## config.mk

```make
export PLATFORM = ihp-sg13g2
export DESIGN_NAME = and_word_gate_flat
export DESIGN_NICKNAME = d
export VERILOG_FILES = /design/src/rtl/and_word_gate_if.sv /design/src/rtl/and_word_gate.sv /design/src/flat_wrapper.sv
export SDC_FILE = /design/constraint.sdc
export NUM_CORES = 1
export LEC_CHECK = 0
export ABC_AREA = 1
export BUFFER_PORTS_ARGS = -buffer_cell sg13g2_buf_2
export CAP_MARGIN = 20
export CORE_AREA = 20 20 83 86
export CTS_CLUSTER_DIAMETER = 200
export CTS_CLUSTER_SIZE = 7
export DETAILED_ROUTE_END_ITERATION = 12
export DIE_AREA = 0 0 103 106
export PLACE_DENSITY = 0.51
export SKIP_CTS_REPAIR_TIMING = 1
export SYNTH_ARGS = -nofsm -noshare
export SYNTH_HDL_FRONTEND = slang
export SYNTH_SLANG_ARGS = --single-unit
```

## constraint.sdc

```tcl
create_clock -name clk -period 2.3 [get_ports clk]
set_input_delay 0 -clock clk [delete_from_list [all_inputs] [get_ports clk]]
set_output_delay 0 -clock clk [all_outputs]
set_load 0.1 [all_outputs]
```

## src/rtl/and_word_gate_if.sv

```systemverilog
// Bus bundle for and_word_gate: the word to reduce plus its qualifier,
// the combinational all-ones flag and the registered result fields.
interface and_word_gate_if #(
    parameter int w = 8
);
    localparam int cw = $clog2(w + 1);
    localparam int iw = (w > 1) ? $clog2(w) : 1;

    logic          in_valid;
    logic [w-1:0]  in;
    logic          AND_;
    logic          and_q;
    logic [cw-1:0] zero_cnt;
    logic [iw-1:0] low_zero_idx;
    logic          out_valid;

    modport master (
        output in_valid,
        output in,
        input  AND_,
        input  and_q,
        input  zero_cnt,
        input  low_zero_idx,
        input  out_valid
    );

    modport slave (
        input  in_valid,
        input  in,
        output AND_,
        output and_q,
        output zero_cnt,
        output low_zero_idx,
        output out_valid
    );
endinterface

```

## src/rtl/and_word_gate.sv

```systemverilog
// All-ones detector: zero-latency AND reduction of a word plus a registered,
// qualified copy carrying the zero-bit count and lowest zero-bit position.
module and_word_gate #(
    parameter int w = 8
) (
    input logic           clk,
    input logic           rst,
    and_word_gate_if.slave bus
);
    localparam int cw = $clog2(w + 1);
    localparam int iw = (w > 1) ? $clog2(w) : 1;

    logic [cw-1:0] zero_cnt_d;
    logic [iw-1:0] low_zero_idx_d;

    assign bus.AND_ = &bus.in;

    always_comb begin
        zero_cnt_d = '0;
        for (int i = 0; i < w; i++) begin
            zero_cnt_d = zero_cnt_d + cw'(~bus.in[i]);
        end
    end

    // Scan from the top so the lowest zero bit is the last one written.
    always_comb begin
        low_zero_idx_d = '0;
        for (int i = w - 1; i >= 0; i--) begin
            if (!bus.in[i]) begin
                low_zero_idx_d = iw'(i);
            end
        end
    end

    always_ff @(posedge clk) begin
        if (rst) begin
            bus.and_q        <= 1'b0;
            bus.zero_cnt     <= '0;
            bus.low_zero_idx <= '0;
            bus.out_valid    <= 1'b0;
        end else begin
            bus.out_valid <= bus.in_valid;
            if (bus.in_valid) begin
                bus.and_q        <= &bus.in;
                bus.zero_cnt     <= zero_cnt_d;
                bus.low_zero_idx <= low_zero_idx_d;
            end
        end
    end
endmodule

```

## src/flat_wrapper.sv

```systemverilog
// flat-port wrapper written by rule: the top's interface ports become plain ports
module and_word_gate_flat 
#(
    parameter int w = 8
)
  (clk, rst, bus_in_valid, bus_in, bus_AND_, bus_and_q, bus_zero_cnt, bus_low_zero_idx, bus_out_valid);
  and_word_gate_if #(.w(w)) bus_i ();
  input logic clk;
  input logic rst;
  input wire logic [$bits(bus_i.in_valid)-1:0] bus_in_valid;
  input wire logic [$bits(bus_i.in)-1:0] bus_in;
  output wire logic [$bits(bus_i.AND_)-1:0] bus_AND_;
  output wire logic [$bits(bus_i.and_q)-1:0] bus_and_q;
  output wire logic [$bits(bus_i.zero_cnt)-1:0] bus_zero_cnt;
  output wire logic [$bits(bus_i.low_zero_idx)-1:0] bus_low_zero_idx;
  output wire logic [$bits(bus_i.out_valid)-1:0] bus_out_valid;
  assign bus_i.in_valid = bus_in_valid;
  assign bus_i.in = bus_in;
  assign bus_AND_ = bus_i.AND_;
  assign bus_and_q = bus_i.and_q;
  assign bus_zero_cnt = bus_i.zero_cnt;
  assign bus_low_zero_idx = bus_i.low_zero_idx;
  assign bus_out_valid = bus_i.out_valid;
  and_word_gate #(.w(w)) u_core (.clk(clk), .rst(rst), .bus(bus_i));
endmodule
```

## ihp-sg13g2_excerpts/config.mk

```make
# From ihp-sg13g2/config.mk (excerpt)
# A value set with ?= is a default, which the design's own settings replace.
export DONT_USE_CELLS += \
sg13g2_lgcp_1 \
sg13g2_sighold \
sg13g2_slgcp_1 \
sg13g2_dfrbp_2
export MIN_ROUTING_LAYER    ?= Metal2
export MAX_ROUTING_LAYER    ?= Metal5
```

## ihp-sg13g2_excerpts/tech.lef

```lef
# From ihp-sg13g2/lef/sg13g2_tech.lef (excerpt)
LAYER Metal2
  TYPE ROUTING ;
  DIRECTION VERTICAL ;
  PITCH 0.48 ;
  WIDTH 0.20 ;
END Metal2
LAYER Metal3
  TYPE ROUTING ;
  DIRECTION HORIZONTAL ;
  PITCH 0.42 ;
  WIDTH 0.20 ;
END Metal3
LAYER Metal4
  TYPE ROUTING ;
  DIRECTION VERTICAL ;
  PITCH 0.48 ;
  WIDTH 0.20 ;
END Metal4
LAYER Metal5
  TYPE ROUTING ;
  DIRECTION HORIZONTAL ;
  PITCH 0.42 ;
  WIDTH 0.20 ;
END Metal5
# From ihp-sg13g2/lef/sg13g2_stdcell.lef (excerpt)
SITE CoreSite
  CLASS CORE ;
  SIZE 0.48 BY 3.78 ;
END CoreSite
```

## ihp-sg13g2_excerpts/setRC.tcl

```tcl
# From ihp-sg13g2/setRC.tcl (excerpt)
# Resistance in kohm and capacitance in pF, per um of wire. Final timing uses extracted values instead.
set_layer_rc -layer Metal2 -resistance 2.53519E-03 -capacitance 1.69121E-04
set_layer_rc -layer Metal3 -resistance 1.54329E-03 -capacitance 1.82832E-04
set_layer_rc -layer Metal4 -resistance 6.31424E-04 -capacitance 1.66454E-04
set_layer_rc -layer Metal5 -resistance 6.84051E-04 -capacitance 8.57431E-05
set_wire_rc -signal -resistance 2.07259E-03 -capacitance 1.73072E-04
set_wire_rc -clock -resistance 2.48603E-03 -capacitance 1.44812E-04
```

## ihp-sg13g2_excerpts/cells.lib

```liberty
/* Excerpt of the cell library that the flow read, with its values unchanged. It holds, for a
   selection of cell families, the type with the most instances after synthesis of the first run. It
   also covers part of the worst setup path after synthesis of the first run. Some of that path's
   arcs have their delay table, in full. Everything else is left out. */
/* ihp-sg13g2/lib/sg13g2_stdcell_typ_1p20V_25C.lib */
library (sg13g2_stdcell_typ_1p20V_25C) {
  delay_model : table_lookup;
  capacitive_load_unit (1,pf);
  leakage_power_unit : "1pW";
  time_unit : "1ns";
  voltage_unit : "1V";
  nom_temperature : 25;
  nom_voltage : 1.2;
  operating_conditions (sg13g2_stdcell_typ_1p20V_25C) {
    process : 1;
    temperature : 25;
    voltage : 1.2;
  }
  lu_table_template (TIMING_DELAY_7x7ds1) {
    variable_1 : input_net_transition;
    variable_2 : total_output_net_capacitance;
  }
  cell (sg13g2_dfrbpq_1) {
    area : 48.9888;
    cell_leakage_power : 510.516;
    pin (Q) {
      direction : "output";
      function : "IQ";
    }
    pin (CLK) {
      direction : "input";
      capacitance : 0.00276968;
    }
    pin (D) {
      direction : "input";
      capacitance : 0.00141962;
    }
    pin (RESET_B) {
      direction : "input";
      capacitance : 0.00508666;
    }
    ff (IQ,IQN) {
      clear : "RESET_B'";
      clocked_on : "CLK";
      next_state : "D";
    }
  }
  cell (sg13g2_inv_1) {
    area : 5.4432;
    cell_leakage_power : 63.0032;
    pin (Y) {
      direction : "output";
      function : "!(A)";
      timing () {
        related_pin : "A";
        timing_sense : negative_unate;
        timing_type : combinational;
        cell_rise (TIMING_DELAY_7x7ds1) {
          index_1 ("0.0186, 0.0966, 0.174, 0.3294, 0.6408, 1.263, 2.5074");
          index_2 ("0.001, 0.0234, 0.039, 0.0648, 0.108, 0.18, 0.3");
          values ( \
            "0.0205647, 0.0848969, 0.128137, 0.199515, 0.318905, 0.518173, 0.849492", \
            "0.0398334, 0.127379, 0.172342, 0.243951, 0.363448, 0.563548, 0.894211", \
            "0.0494593, 0.16103, 0.211237, 0.285953, 0.405855, 0.604919, 0.93662", \
            "0.06145, 0.213087, 0.276414, 0.363301, 0.491278, 0.693125, 1.02497", \
            "0.0755205, 0.288689, 0.374069, 0.487653, 0.64212, 0.86334, 1.20383", \
            "0.0904964, 0.386189, 0.508826, 0.663145, 0.869187, 1.1435, 1.52963", \
            "0.103076, 0.507299, 0.680755, 0.904929, 1.19043, 1.56201, 2.05537" \
          );
        }
      }
    }
    pin (A) {
      direction : "input";
      capacitance : 0.00286745;
    }
  }
  cell (sg13g2_nand2_1) {
    area : 7.2576;
    cell_leakage_power : 81.2456;
    pin (Y) {
      direction : "output";
      function : "!(A*B)";
    }
    pin (A) {
      direction : "input";
      capacitance : 0.00288593;
    }
    pin (B) {
      direction : "input";
      capacitance : 0.00297812;
    }
  }
  cell (sg13g2_nand3_1) {
    area : 9.072;
    pin (Y) {
      direction : "output";
      function : "!(A*B*C)";
      timing () {
        related_pin : "B";
        timing_sense : negative_unate;
        timing_type : combinational;
        cell_fall (TIMING_DELAY_7x7ds1) {
          index_1 ("0.0186, 0.0966, 0.174, 0.3294, 0.6408, 1.263, 2.5074");
          index_2 ("0.001, 0.0234, 0.039, 0.0648, 0.108, 0.18, 0.3");
          values ( \
            "0.0533148, 0.188643, 0.281644, 0.435409, 0.692412, 1.12095, 1.83511", \
            "0.0793009, 0.223065, 0.316535, 0.470481, 0.727995, 1.15692, 1.87092", \
            "0.0964369, 0.254611, 0.349713, 0.504202, 0.761771, 1.19054, 1.9057", \
            "0.119542, 0.308527, 0.411013, 0.569884, 0.82877, 1.25777, 1.97299", \
            "0.151558, 0.395689, 0.514605, 0.689952, 0.960926, 1.39386, 2.10871", \
            "0.19783, 0.52577, 0.675432, 0.886294, 1.19177, 1.65365, 2.38264", \
            "0.268195, 0.709684, 0.911292, 1.18024, 1.55747, 2.09096, 2.88425" \
          );
        }
      }
    }
    pin (A) {
      direction : "input";
      capacitance : 0.00287977;
    }
    pin (B) {
      direction : "input";
      capacitance : 0.00300949;
    }
    pin (C) {
      direction : "input";
      capacitance : 0.00297917;
    }
  }
  cell (sg13g2_nor2_2) {
    area : 10.8864;
    pin (Y) {
      direction : "output";
      function : "!(A+B)";
      timing () {
        related_pin : "A";
        timing_sense : negative_unate;
        timing_type : combinational;
        cell_fall (TIMING_DELAY_7x7ds1) {
          index_1 ("0.0186, 0.0966, 0.174, 0.3294, 0.6408, 1.263, 2.5074");
          index_2 ("0.001, 0.0234, 0.039, 0.0648, 0.108, 0.18, 0.3");
          values ( \
            "0.0236448, 0.0508169, 0.0683908, 0.097183, 0.145152, 0.224997, 0.357875", \
            "0.0488899, 0.091966, 0.11369, 0.145627, 0.195128, 0.275196, 0.407952", \
            "0.0630889, 0.119788, 0.147083, 0.184969, 0.24015, 0.323685, 0.457255", \
            "0.0821447, 0.160538, 0.196736, 0.246165, 0.313683, 0.409898, 0.552432", \
            "0.107761, 0.21851, 0.269656, 0.336558, 0.427792, 0.549322, 0.718819", \
            "0.140389, 0.295625, 0.369342, 0.466302, 0.592059, 0.759088, 0.979223", \
            "0.180284, 0.392225, 0.497334, 0.637543, 0.821696, 1.05597, 1.36156" \
          );
        }
      }
    }
    pin (A) {
      direction : "input";
      capacitance : 0.00580332;
    }
    pin (B) {
      direction : "input";
      capacitance : 0.00560432;
    }
  }
  cell (sg13g2_o21ai_1) {
    area : 9.072;
    cell_leakage_power : 126.64;
    pin (Y) {
      direction : "output";
      function : "!((A1+A2)*B1)";
    }
    pin (A1) {
      direction : "input";
      capacitance : 0.00337155;
    }
    pin (A2) {
      direction : "input";
      capacitance : 0.0033406;
    }
    pin (B1) {
      direction : "input";
      capacitance : 0.00320963;
    }
  }
}
```

======== Word-level counts from Yosys, hierarchy flattened ========
Index checks and enable logic that the tools add are counted.
storage, ports and cells
  register bits ........................... 9
  input port bits ......................... 11
operators by class
  bitwise gates (word level) .............. 8
  muxes and demuxes ....................... 8
  add/sub/neg operators ................... 7
  reductions and logical operators ........ 1
operators with widths
  operator             number
  inverter 1 -> 4 bit  8
  adder 4 bit          7
  2-to-1 mux 3 bit     8
  AND reduction 8 bit  1

======== Depth between registers and ports, before layout ========
Gate-level depths: netlist of the first run.
  depth in word-level cells ............... 8
  gate-level depth with buffers ........... 17

======== Worst setup path before layout of the first run ========
OpenSTA, ideal clock, no wires.
  kind .................................... input-to-reg
  start ................................... input bus_in[0]
  end ..................................... register, netlist name u_core.bus.zero_cnt[2]
  data arrival time ....................... 0.894 ns
  library setup time ...................... 0.118 ns
  stages on the path ...................... 13
  slack ................................... 1.287 ns
  cells stage by stage .................... inv_1 > nand2_2 > nand3_1 > nand3_1 > nand3_1 > nand3_1 > a21oi_2 > xor2_1 > nor2_2 > nor2b_2 > nor2_2 > nor2b_2 > nor2b_2
between the ends
  cells in the longest elaborated chain, start to end .. 8
ends and longest elaborated chain
  item                       line                 RTL
  start, declared            flat_wrapper.sv:11   input wire logic [$bits(bus_i.in)-1:0] bus_in;
  inverter 1 -> 4 bit        and_word_gate.sv:21  zero_cnt_d = zero_cnt_d + cw'(~bus.in[i]);
  adder 4 bit (7 in series)  and_word_gate.sv:21
Every way passes these cells.
A chain may end at the register's enable or synchronous reset.

======== Worst setup path in the final report of the first run ========
  start ................................... input bus_in[0]
  end ..................................... register, netlist name u_core.bus.zero_cnt[2]
between the ends
  cells in the longest elaborated chain, start to end .. 8
ends and longest elaborated chain
  item                       line
  inverter 1 -> 4 bit        and_word_gate.sv:21
  adder 4 bit (7 in series)  and_word_gate.sv:21
Every way passes these cells.

======== Cells and area after synthesis of the first run, for the excerpt's cell types ========
cells by type
  cell type         number  total area (µm²)
  nand2_1           15      108.9
  inv_1             15      81.6
  nand3_1           12      108.9
  o21ai_1           11      99.8
  dfrbpq_1          9       440.9
  nor2_2            2       21.8
  other types (12)  33      332.0
  all cells         97      1,193.9

======== Cell delays on the worst setup path before layout of the first run ========
OpenSTA, ideal clock, no wires.
start of the path
  kind .................................... input-to-reg
  input arrival ........................... 0.0000 ns
arcs
  cell type  pins     edge in and out  input slew (ns)  fanout  output load (pF)  cell delay (ns)
  inv_1      A to Y   fall to rise     0.0000           1       0.0057            0.0283
  nand2_2    A to Y   rise to fall     0.0274           4       0.0137            0.0586
  nand3_1    A to Y   fall to rise     0.0536           3       0.0088            0.0614
  nand3_1    B to Y   rise to fall     0.0621           2       0.0057            0.0969
  nand3_1    A to Y   fall to rise     0.0749           2       0.0062            0.0608
  nand3_1    B to Y   rise to fall     0.0526           3       0.0116            0.1306
  a21oi_2    A1 to Y  fall to rise     0.1216           2       0.0081            0.0946
  xor2_1     B to X   rise to rise     0.0615           2       0.0109            0.1492
  nor2_2     B to Y   rise to fall     0.1192           1       0.0055            0.0522
  nor2b_2    A to Y   fall to rise     0.0344           1       0.0058            0.0494
  nor2_2     A to Y   rise to fall     0.0446           1       0.0055            0.0386
  nor2b_2    A to Y   fall to rise     0.0248           1       0.0058            0.0468
  nor2b_2    A to Y   rise to fall     0.0438           1       0.0014            0.0269
at the end point
  data arrival time ....................... 0.8943 ns
  data required time ...................... 2.1816 ns
  slack ................................... 1.2874 ns

==> flow_summary_export.csv, run 1 <==
group,metric,value,unit
logic_synthesis,ys_seq_area_share,36.9,%
finish,multi_input_area,650,um2
grt,grt_pass1_vias,718,
sta,fin_crit_sh,47.0,%
floorplan,die_width,103,um
finish,drive_gt1_share,26.9,%
floorplan,initial_utilization,31.6,%
grt,grt_max_degree,9,
placement,placed_cell_area,1430,um2
finish,seq_area,441,um2
sta,finalMaxSlewViolations,0,
logic_synthesis,ys_types,18,
sta,worst_pin_slew,215,ps
finish,final_cell_area,1480,um2
power,peakVddDrop,0.471,mV
floorplan,tap_cells,0,
clock_network,cts_tree,"done",
route,drt_iter0_markers,22,
placement,finalWeightedCongestion,0.487,
route,ant_nets,0,
route,vias_per_cell,4.98,
route,drtPass1Iterations,4,
floorplan,die_h,106,um
finish,nets,142,
clock_network,clk-insertion-delay-late,160,ps
route,wl,2.27,mm
sta,drv_fanout,0,
status,status,"completed",
sta,finalHoldViolCount,0,
placement,dp_hpwl,1.95,mm
worst_setup_path,start_kind,"input port",
grt,grt_pass1_wl,3.91,mm
route,wl_metal4,30,um
logic_synthesis,ys_warn_count,1,
placement,port_buffers,20,
logic_synthesis,syn_inst,97,
worst_setup_path,cp_max_fo,4,
finish,fill_cells,277,
power,leakagePower,144,nW
min_path,hold_class,"in2reg",
sta,relSlewSlack,91.4,%
worst_setup_path,crit_required,2340,ps
clock_network,clk_pin_slew,50,ps
grt,track_usage,3.25,%
sta,fin_skew,0,ps
route,post_drt_wl_per_cell,17.5,um
finish,syn_to_final_growth,24.2,%
route,num_vias,648,
floorplan,die_area,10900,um2
clock_network,clock_path_buffers,2,
power,p_per_area,267,nW/um2
sta,grt_setup_unrepaired,"no",
clock_network,root_buffer,"buf_2",
route,wl_metal3,1.12,mm
sta,setup_viol,0,
logic_synthesis,synth_seq_cells,9,
sta,fmax,0.925,GHz
sta,fin_tns_setup,0,ps
logic_synthesis,netlist_area,1190,um2
worst_setup_path,crit_type,"in2reg",
grt,grt_overflow,0,
logic_synthesis,syn_avg_cell_area,12.3,um2
worst_setup_path,worstSetupEndpointType,"register",
clock_network,htreeDepth,1,
clock_network,numCtsBuffers,3,
route,wl_metal2,1.12,mm
floorplan,rows,16,
clock_network,cts_sinks,9,
finish,n_antenna_cell,0,
floorplan,core_area,3770,um2
worst_setup_path,arrival,1130,ps
grt,antenna_found_initial,0,
run,drv_cap,0,
sta,period_needed,1080,ps
floorplan,ios,21,
route,drt_drc_violations_left,0,
-- worst paths after layout --
check / startpoint / end / slack [ps] / depth (start not counted)
worst max-delay path: bus_in[0] / u_core.bus.zero_cnt[2] / 1220 / 16
worst min-delay path: bus_in_valid / u_core.bus.low_zero_idx[2] / 10 / 2
worst max register to register: u_core.bus.zero_cnt[2] / u_core.bus.zero_cnt[2] / 1810 / 3
worst min register to register: u_core.bus.and_q / u_core.bus.and_q / 300 / 2
-- worst max-delay path: stages --
cell and delay [ps]:
buf_2 70, inv_1 40, nand2_2 70, nand3_1 60, nand3_1 120, nand3_1 90
nand3_1 160, nand2_1 80, nand2_1 70, nand2_2 50, nand2_2 70, nor2_2 70
nor2b_2 40, nor2_2 60, nor2b_2 40, nor2b_2 40
-- cells by family after synthesis --
logic type,share of synthesized area [%]
AO/OA/AOI/OAI,16.4
XOR/XNOR,4.86
buffers and inverters,8.05
flip-flops,36.9
other,0.608
AND/OR/NAND/NOR,33.1
-- area by class of cell --
| type | instances | area share [%] |
|---|---|---|
| Clock buffer | 3 | 1.84 |
| Clock inverter | 1 | 0.367 |
| Inverter | 16 | 6.00 |
| Multi-Input combinational cell | 70 | 43.8 |
| Sequential cell | 9 | 29.7 |
| Tie cell | 9 | 4.41 |
| Timing Repair Buffer | 22 | 13.8 |
-- synth_stat cells --
cell type	count	area share [%]
inv_1	15	6.8
xor2_1	1	1.2
buf_1	1	0.61
nand2_1	15	9.1
nor2b_2	3	3.2
nor2_1	6	3.6
a21oi_1	9	6.8
nand3_1	12	9.1
a21oi_2	1	1.2
xnor2_1	3	3.6
and2_1	1	0.76
tiehi	1	0.61
nor2_2	2	1.8
dfrbpq_1	9	37
nand4_1	1	0.91
o21ai_1	11	8.4
inv_2	1	0.61
nand2_2	5	4.6
-- routing by layer --
metal	GRT usage [%]	up-vias	share of wire, %
Metal5	0	-	0
Metal4	0	0	1.3
Metal3	5.37	4	49
Metal2	8.00	270	49
Metal1	-	374	-
-- cells in the final DEF, fill, tap and decap left out, drive strengths merged --
| cell type | count |
|---|---|
| tiehi | 9 |
| nor2 | 8 |
| xor2 | 1 |
| dlygate4sd3 | 1 |
| buf | 24 |
| dfrbpq | 9 |
| nand3 | 12 |
| o21ai | 11 |
| inv | 17 |
| xnor2 | 3 |
| and2 | 1 |
| a21oi | 10 |
| nand2 | 20 |
| nand4 | 1 |
| nor2b | 3 |
-- flip-flops by register name (all words and copies together) (netlist names) --
register	flops
u_core.bus.and_q	1
u_core.bus.zero_cnt	4
u_core.bus.out_valid	1
u_core.bus.low_zero_idx	3
-- where the power goes --
part / switching (mW) / internal (mW)
registers: 0.00258 / 0.222
logic: 0.0765 / 0.0337
clock network: 0.0336 / 0.0272
total: 0.113 / 0.283
-- metrics by stage --
step / worst slack [ps] / hold WS (ps) / total power, mW / util, % / instances
floorplan: 1290 / 64.4 / 0.312 / - / 105
global placement: 1110 / 137 / 0.337 / 38.0 / 125
detailed placement: 1070 / 142 / 0.338 / 38.0 / 125
CTS: 1250 / -31.8 / 0.399 / 38.8 / 129
global route: 1090 / 1.62 / 0.418 / 39.3 / 130
finish: 1220 / 12.0 / 0.396 / 39.3 / 130
No activity file was read; power rests on OpenSTA's default activity.
==> inputs of run 2 (changes only) <==
--- a/config.mk
+++ b/config.mk
@@ -5,7 +5,7 @@
 export SDC_FILE = /design/constraint.sdc
 export NUM_CORES = 1
 export LEC_CHECK = 0
-export ABC_AREA = 1
+export ABC_AREA = 0
 export BUFFER_PORTS_ARGS = -buffer_cell sg13g2_buf_2
 export CAP_MARGIN = 20
 export CORE_AREA = 20 20 83 86
@@ -13,7 +13,7 @@
 export CTS_CLUSTER_SIZE = 7
 export DETAILED_ROUTE_END_ITERATION = 12
 export DIE_AREA = 0 0 103 106
-export PLACE_DENSITY = 0.51
+export PLACE_DENSITY = 0.54
 export SKIP_CTS_REPAIR_TIMING = 1
 export SYNTH_ARGS = -nofsm -noshare
 export SYNTH_HDL_FRONTEND = slang
==> constraint.sdc (replaced) <==
create_clock -name clk -period 0.85 [get_ports clk]
set_input_delay 0 -clock clk [delete_from_list [all_inputs] [get_ports clk]]
set_output_delay 0 -clock clk [all_outputs]
set_load 0.1 [all_outputs]
==> run 2 against run 1 <==
Against the previous run: the run now ends with negative setup slack unresolved; clock power grew to 2.6 times the previous value; first-iteration DRC count is 77% higher; via count is 19% higher; global-route usage is 0.49 points higher; setup slack worse by 1300 ps; routed wire length is 27% higher; utilization is 10 points higher; register-to-register slack worse by 1500 ps; cell count is 12% higher; critical path depth is 8 lower; flip-flop and latch count stayed put; die area stayed put; critical endpoint unchanged; largest cell class unchanged.
==> flow_summary_export.csv, run 2 <==
group,metric,value,unit
clock_network,clock_path_buffers,2,
logic_synthesis,syn_inst,89,
clock_network,clk-insertion-delay-late,150,ps
route,num_vias,768,
floorplan,die_area,10900,um2
logic_synthesis,yosys-top-cells-area,"dfrbpq_1 36%, a21oi_1 7.4%, xnor2_1 7.1%",
finish,largest-register,"u_core.bus.zero_cnt",
finish,drive_gt1_share,26.7,%
sta,finalWorstSetupSlack,-37.4,ps
power,switching_share,26.7,%
clock_network,cts_tree,"done",
logic_synthesis,netlist_area,1220,um2
route,ant_nets,0,
logic_synthesis,synth_seq_cells,9,
logic_synthesis,synthTopCellsByCount,"10 x a21oi_1, 9 x dfrbpq_1, 7 x nand2b_1, 7 x nor2b_1",
clock_network,numCtsBuffers,3,
route,wl_metal3,1.31,mm
grt,top_usage_layer,"Metal2",
grt,grtUsagemetal2,9.15,%
route,wl_metal2,1.55,mm
power,leakagePower,127,nW
floorplan,rows,16,
floorplan,tap_cells,0,
sta,period_needed,887,ps
clock_network,clk_pin_slew,50,ps
sta,setup_viol,2,
power,seq_power_share,53.1,%
grt,grtUsagemetal3,6.22,%
worst_setup_path,crit_required,880,ps
placement,placed_cell_area,1670,um2
grt,track_usage,3.74,%
sta,drv_fanout,0,
status,violations,"negative setup slack",
finish,final_cell_area,1860,um2
floorplan,die_width,103,um
run,drv_cap,0,
logic_synthesis,synth_top_area_share,36.0,%
placement,finalWeightedCongestion,0.514,
grt,antenna_found_initial,0,
grt,grt_max_degree,9,
finish,mostFrequentLayoutCells,"25 x buf_2, 18 x buf_1, 9 x a21oi_1, 9 x dfrbpq_1, 9 x tiehi",
sta,grt_setup_unrepaired,"yes",
clock_network,cts_sinks,9,
sta,worst_pin_slew,221,ps
power,p_total,1.14,mW
logic_synthesis,synth_flop_cell,"dfrbpq_1",
finish,final_common_cell,"buf_2",
floorplan,core_area,3770,um2
worst_setup_path,crit_type,"in2reg",
worst_setup_path,start_kind,"input port",
finish,syn_to_final_growth,52.0,%
power,combPwrFrac,33.0,%
finish,nets,158,
power,p_clk_share,14.0,%
status,status,"complete, but fails checks",
finish,reg_top3,"u_core.bus.zero_cnt (4), u_core.bus.low_zero_idx (3)",
logic_synthesis,yosysMostFrequentCell,"a21oi_1",
sta,finalMaxSlewViolations,0,
logic_synthesis,syn_avg_cell_area,13.8,um2
sta,fin_crit_sh,104,%
finish,n_antenna_cell,0,
sta,fin_skew,0,ps
sta,finalHoldViolCount,0,
placement,port_buffers,20,
clock_network,htreeDepth,1,
route,wl_metal4,27,um
clock_network,root_buffer,"buf_2",
power,p_switching,0.306,mW
grt,grtUsagemetal4,0,%
sta,relSlewSlack,91.2,%
power,p_per_area,615,nW/um2
floorplan,ios,21,
finish,largest_register_ffs,4,
grt,grt_pass1_wl,4.63,mm
route,drt_drc_violations_left,0,
logic_synthesis,ys_types,25,
worst_setup_path,worstSetupEndpointType,"register",
min_path,hold_class,"in2reg",
grt,grt_overflow,0,
worst_setup_path,arrival,920,ps
power,peakVddDrop,3.61,mV
route,drt_iter0_markers,39,
route,vias_per_cell,5.26,
route,post_drt_wl_per_cell,19.8,um
logic_synthesis,ys_seq_area_share,36.0,%
floorplan,initial_utilization,32.5,%
sta,fmax,1.13,GHz
power,intPower,0.838,mW
logic_synthesis,ys_warn_count,1,
floorplan,die_h,106,um
placement,dp_hpwl,2.28,mm
worst_setup_path,cp_max_fo,5,
route,wl,2.88,mm
grt,grt_pass1_vias,801,
route,drtPass1Iterations,4,
logic_synthesis,yosys.area.top_type,"dfrbpq_1",
==> run 2: cell count changes in the layout (fill, tap and decap cells not counted), sizes merged, moves of 4 or more <==
cell	delta
buf	+25
nand2	-15
inv	-11
nand2b	+7
nand3	-6
o21ai	-5
nor2b	+4
==> run 2: cell families after synthesis <==
logic type	after synthesis	share of synthesized area, %
other cells	1	0.593
mux	3	4.74
compound gates	18	14.1
xor+xnor	7	8.30
buf+inv	6	2.81
flops	9	36.0
simple gates	45	33.5
==> run 2: layout make-up <==
cell class	instances	area, um2
Fill cell	244	1910
Multi-Input combinational cell	73	780
Timing Repair Buffer	46	515
Sequential cell	9	441
Tie cell	9	65.3
Clock buffer	3	27.2
Inverter	5	27.2
Clock inverter	1	5.44
==> run 2: final timing paths <==
| path | from | to | slack (ps) | depth (start not counted) |
|---|---|---|---|---|
| worst max-delay path | bus_in[5] | u_core.bus.zero_cnt[2] | -40 | 8 |
| worst min-delay path | rst | u_core.bus.out_valid | 20 | 2 |
| worst max register to register | u_core.bus.zero_cnt[1] | u_core.bus.zero_cnt[1] | 330 | 3 |
| worst min register to register | u_core.bus.low_zero_idx[1] | u_core.bus.low_zero_idx[1] | 310 | 2 |
==> run 2: worst max-delay path, stage by stage <==
cell      delay, ps
buf_16           60
o21ai_1         130
buf_2           120
a21oi_2          60
or4_1           250
a221oi_1        150
nor4_2           70
o21ai_1          90
==> run 2: power by group through the flow <==
stage	combinational [mW]	clock, mW	sequential [mW]
after floorplan	0.136	0	0.700
after global placement	0.331	0	0.616
after detailed placement	0.336	0	0.616
after CTS	0.337	0.168	0.607
after global routing	0.407	0.192	0.607
final	0.377	0.160	0.607
==> run 2: per-stage QoR <==
step | setup TNS, ps | hold slack (ps) | utilization (%) | setup slack, ps | cells
3_5_place_dp | -499 | 194 | 44.2 | -173 | 140
2_1_floorplan | -49.1 | 52.7 | - | -21.7 | 97
4_1_cts | -5.80 | 28.6 | 45.0 | -5.80 | 144
6_report | -46.3 | 17.4 | 49.3 | -37.4 | 146
3_3_place_gp | -377 | 189 | 44.2 | -134 | 140
5_1_grt | -196 | 21.4 | 49.3 | -81.4 | 146
==> run 2: metal layers <==
metal / vias up / share of wire (%)
Metal5: - / 0
Metal4: 0 / 0.94
Metal3: 12 / 45
Metal2: 337 / 54
Metal1: 419 / -
==> inputs of run 3 (changes only) <==
--- a/config.mk
+++ b/config.mk
@@ -14,7 +14,6 @@
 export DETAILED_ROUTE_END_ITERATION = 12
 export DIE_AREA = 0 0 103 106
 export PLACE_DENSITY = 0.54
-export SKIP_CTS_REPAIR_TIMING = 1
 export SYNTH_ARGS = -nofsm -noshare
 export SYNTH_HDL_FRONTEND = slang
 export SYNTH_SLANG_ARGS = --single-unit
==> run 3 against run 2 <==
Against the previous run: the run still ends with negative setup slack unresolved; final area is 2.0% higher; via count grew 2.2%; combinational power up 5.3%; routed wire length decreased by 0.49%; clock skew stayed put; cell count grew 2.1%; global-route usage about the same; clock-buffer cell count is the same; critical endpoint unchanged; register-to-register slack about the same; largest power group unchanged; maximum frequency fell by 2.6%.
==> flow_summary_export.csv, run 3 (synthesis gave the netlist of run 2 again) <==
group,metric,value,unit
finish,final_cells,149,
worst_setup_path,start_kind,"input port",
floorplan,core_area,3770,um2
worst_setup_path,crit_required,880,ps
worst_setup_path,worstSetupEndpointType,"register",
route,wl_metal2,1.51,mm
grt,grt_pass1_vias,803,
grt,grt_pass1_wl,4.64,mm
placement,placed_cells,140,
clock_network,cts_tree,"done",
route,drt_iter0_markers,29,
finish,n_antenna_cell,0,
power,leakagePower,126,nW
min_path,hold_class,"in2reg",
power,p_per_area,613,nW/um2
floorplan,die_area,10900,um2
status,violations,"negative setup slack",
sta,drv_fanout,0,
route,drtPass1Iterations,4,
clock_network,htreeDepth,1,
route,drt_drc_violations_left,0,
floorplan,initial_utilization,32.5,%
status,status,"complete, but fails checks",
sta,relSlewSlack,91.2,%
worst_setup_path,cp_max_fo,4,
route,wl_metal4,31,um
floorplan,tap_cells,0,
floorplan,die_width,103,um
run,drv_cap,0,
finish,syn_to_final_growth,55.1,%
clock_network,clk_pin_slew,50,ps
route,wl_metal3,1.33,mm
finish,drive_gt1_share,26.8,%
clock_network,cts_sinks,9,
placement,finalWeightedCongestion,0.514,
placement,port_buffers,20,
finish,seq_area,441,um2
route,wl,2.87,mm
power,peakVddDrop,3.62,mV
grt,grt_overflow,0,
clock_network,root_buffer,"buf_2",
finish,mostFrequentLayoutCells,"25 x buf_2, 20 x buf_1, 9 x a21oi_1, 9 x dfrbpq_1, 9 x tiehi",
route,num_vias,785,
sta,finalWorstSetupSlack,-60.9,ps
worst_setup_path,crit_type,"in2reg",
route,post_drt_wl_per_cell,19.3,um
finish,largest-register,"u_core.bus.zero_cnt",
grt,grt_max_degree,9,
power,p_total,1.16,mW
sta,finalHoldViolCount,0,
finish,fill_cells,240,
placement,dp_hpwl,2.28,mm
sta,worst_pin_slew,221,ps
sta,finalMaxSlewViolations,0,
sta,fmax,1.10,GHz
clock_network,numCtsBuffers,3,
sta,grt_setup_unrepaired,"yes",
sta,setup_viol,2,
finish,multi_input_area,780,um2
clock_network,clock_path_buffers,2,
floorplan,rows,16,
finish,finish.utilization,50.3,%
floorplan,ios,21,
clock_network,clk-insertion-delay-late,150,ps
worst_setup_path,arrival,940,ps
route,vias_per_cell,5.27,
finish,final_common_cell,"buf_2",
sta,fin_tns_setup,-83.7,ps
route,ant_nets,0,
floorplan,die_h,106,um
finish,largest_register_ffs,4,
grt,track_usage,3.75,%
sta,fin_skew,0,ps
clock_network,postCtsHoldBufs,0,
finish,reg_top3,"u_core.bus.zero_cnt (4), u_core.bus.low_zero_idx (3)",
finish,nets,161,
grt,antenna_found_initial,0,
sta,fin_crit_sh,107,%
sta,period_needed,911,ps
-- run 3: cell count changes in the layout (fill, tap and decap cells not counted), sizes merged --
cell | previous run | this run
buf | 49 | 52
-- run 3: final cells by class --
class / count / share of cell area, %
tie cells: 9 / 3.44
inverters: 5 / 1.43
repair buffers: 49 / 29.1
clock inverters: 1 / 0.287
flip-flops and latches: 9 / 23.2
clock buffers: 3 / 1.43
multi-input cells: 73 / 41.1
-- run 3: worst paths after layout --
| check | slack (ps) | to | from | depth (start not counted) |
|---|---|---|---|---|
| min | 20 | u_core.bus.out_valid | rst | 2 |
| max | -60 | u_core.bus.zero_cnt[2] | bus_in[5] | 9 |
| max reg2reg | 330 | u_core.bus.zero_cnt[1] | u_core.bus.zero_cnt[1] | 3 |
| min reg2reg | 310 | u_core.bus.low_zero_idx[1] | u_core.bus.low_zero_idx[1] | 2 |
-- run 3: where the power goes --
| group | switching, mW | internal (mW) |
|---|---|---|
| clock | 0.0864 | 0.0735 |
| combinational | 0.218 | 0.179 |
| sequential | 0.00595 | 0.601 |
-- run 3: worst max-delay path: stages --
cell and delay, ps:
buf_16 60, o21ai_1 130, buf_2 120, a21oi_2 60, or4_1 230, buf_8 100, o21ai_1 110, nor4_2 50
o21ai_1 90
-- run 3: per-layer routing --
layer / share of wire (%) / track usage [%] / up-vias
Metal5: 0 / 0 / -
Metal4: 1.1 / 0 / 0
Metal3: 46 / 6.22 / 12
Metal2: 53 / 9.20 / 347
Metal1: - / - / 426
-- run 3: repair_timing --
action | CTS | global route
pin swaps | 5 | 10
resized for setup | 1 | 14
gates cloned | 0 | 0
endpoints found under the setup margin | 1 | 4
setup buffers | 0 | 5
-- run 3: stage by stage --
step           area [um2]  setup WS, ps  hold slack (ps)
2_1_floorplan        1300         -21.7             52.7
3_3_place_gp         1670          -134              189
3_5_place_dp         1670          -173              194
4_1_cts              1710          4.62             28.6
5_1_grt              1900         -87.4             21.4
6_report             1900         -60.9             17.1
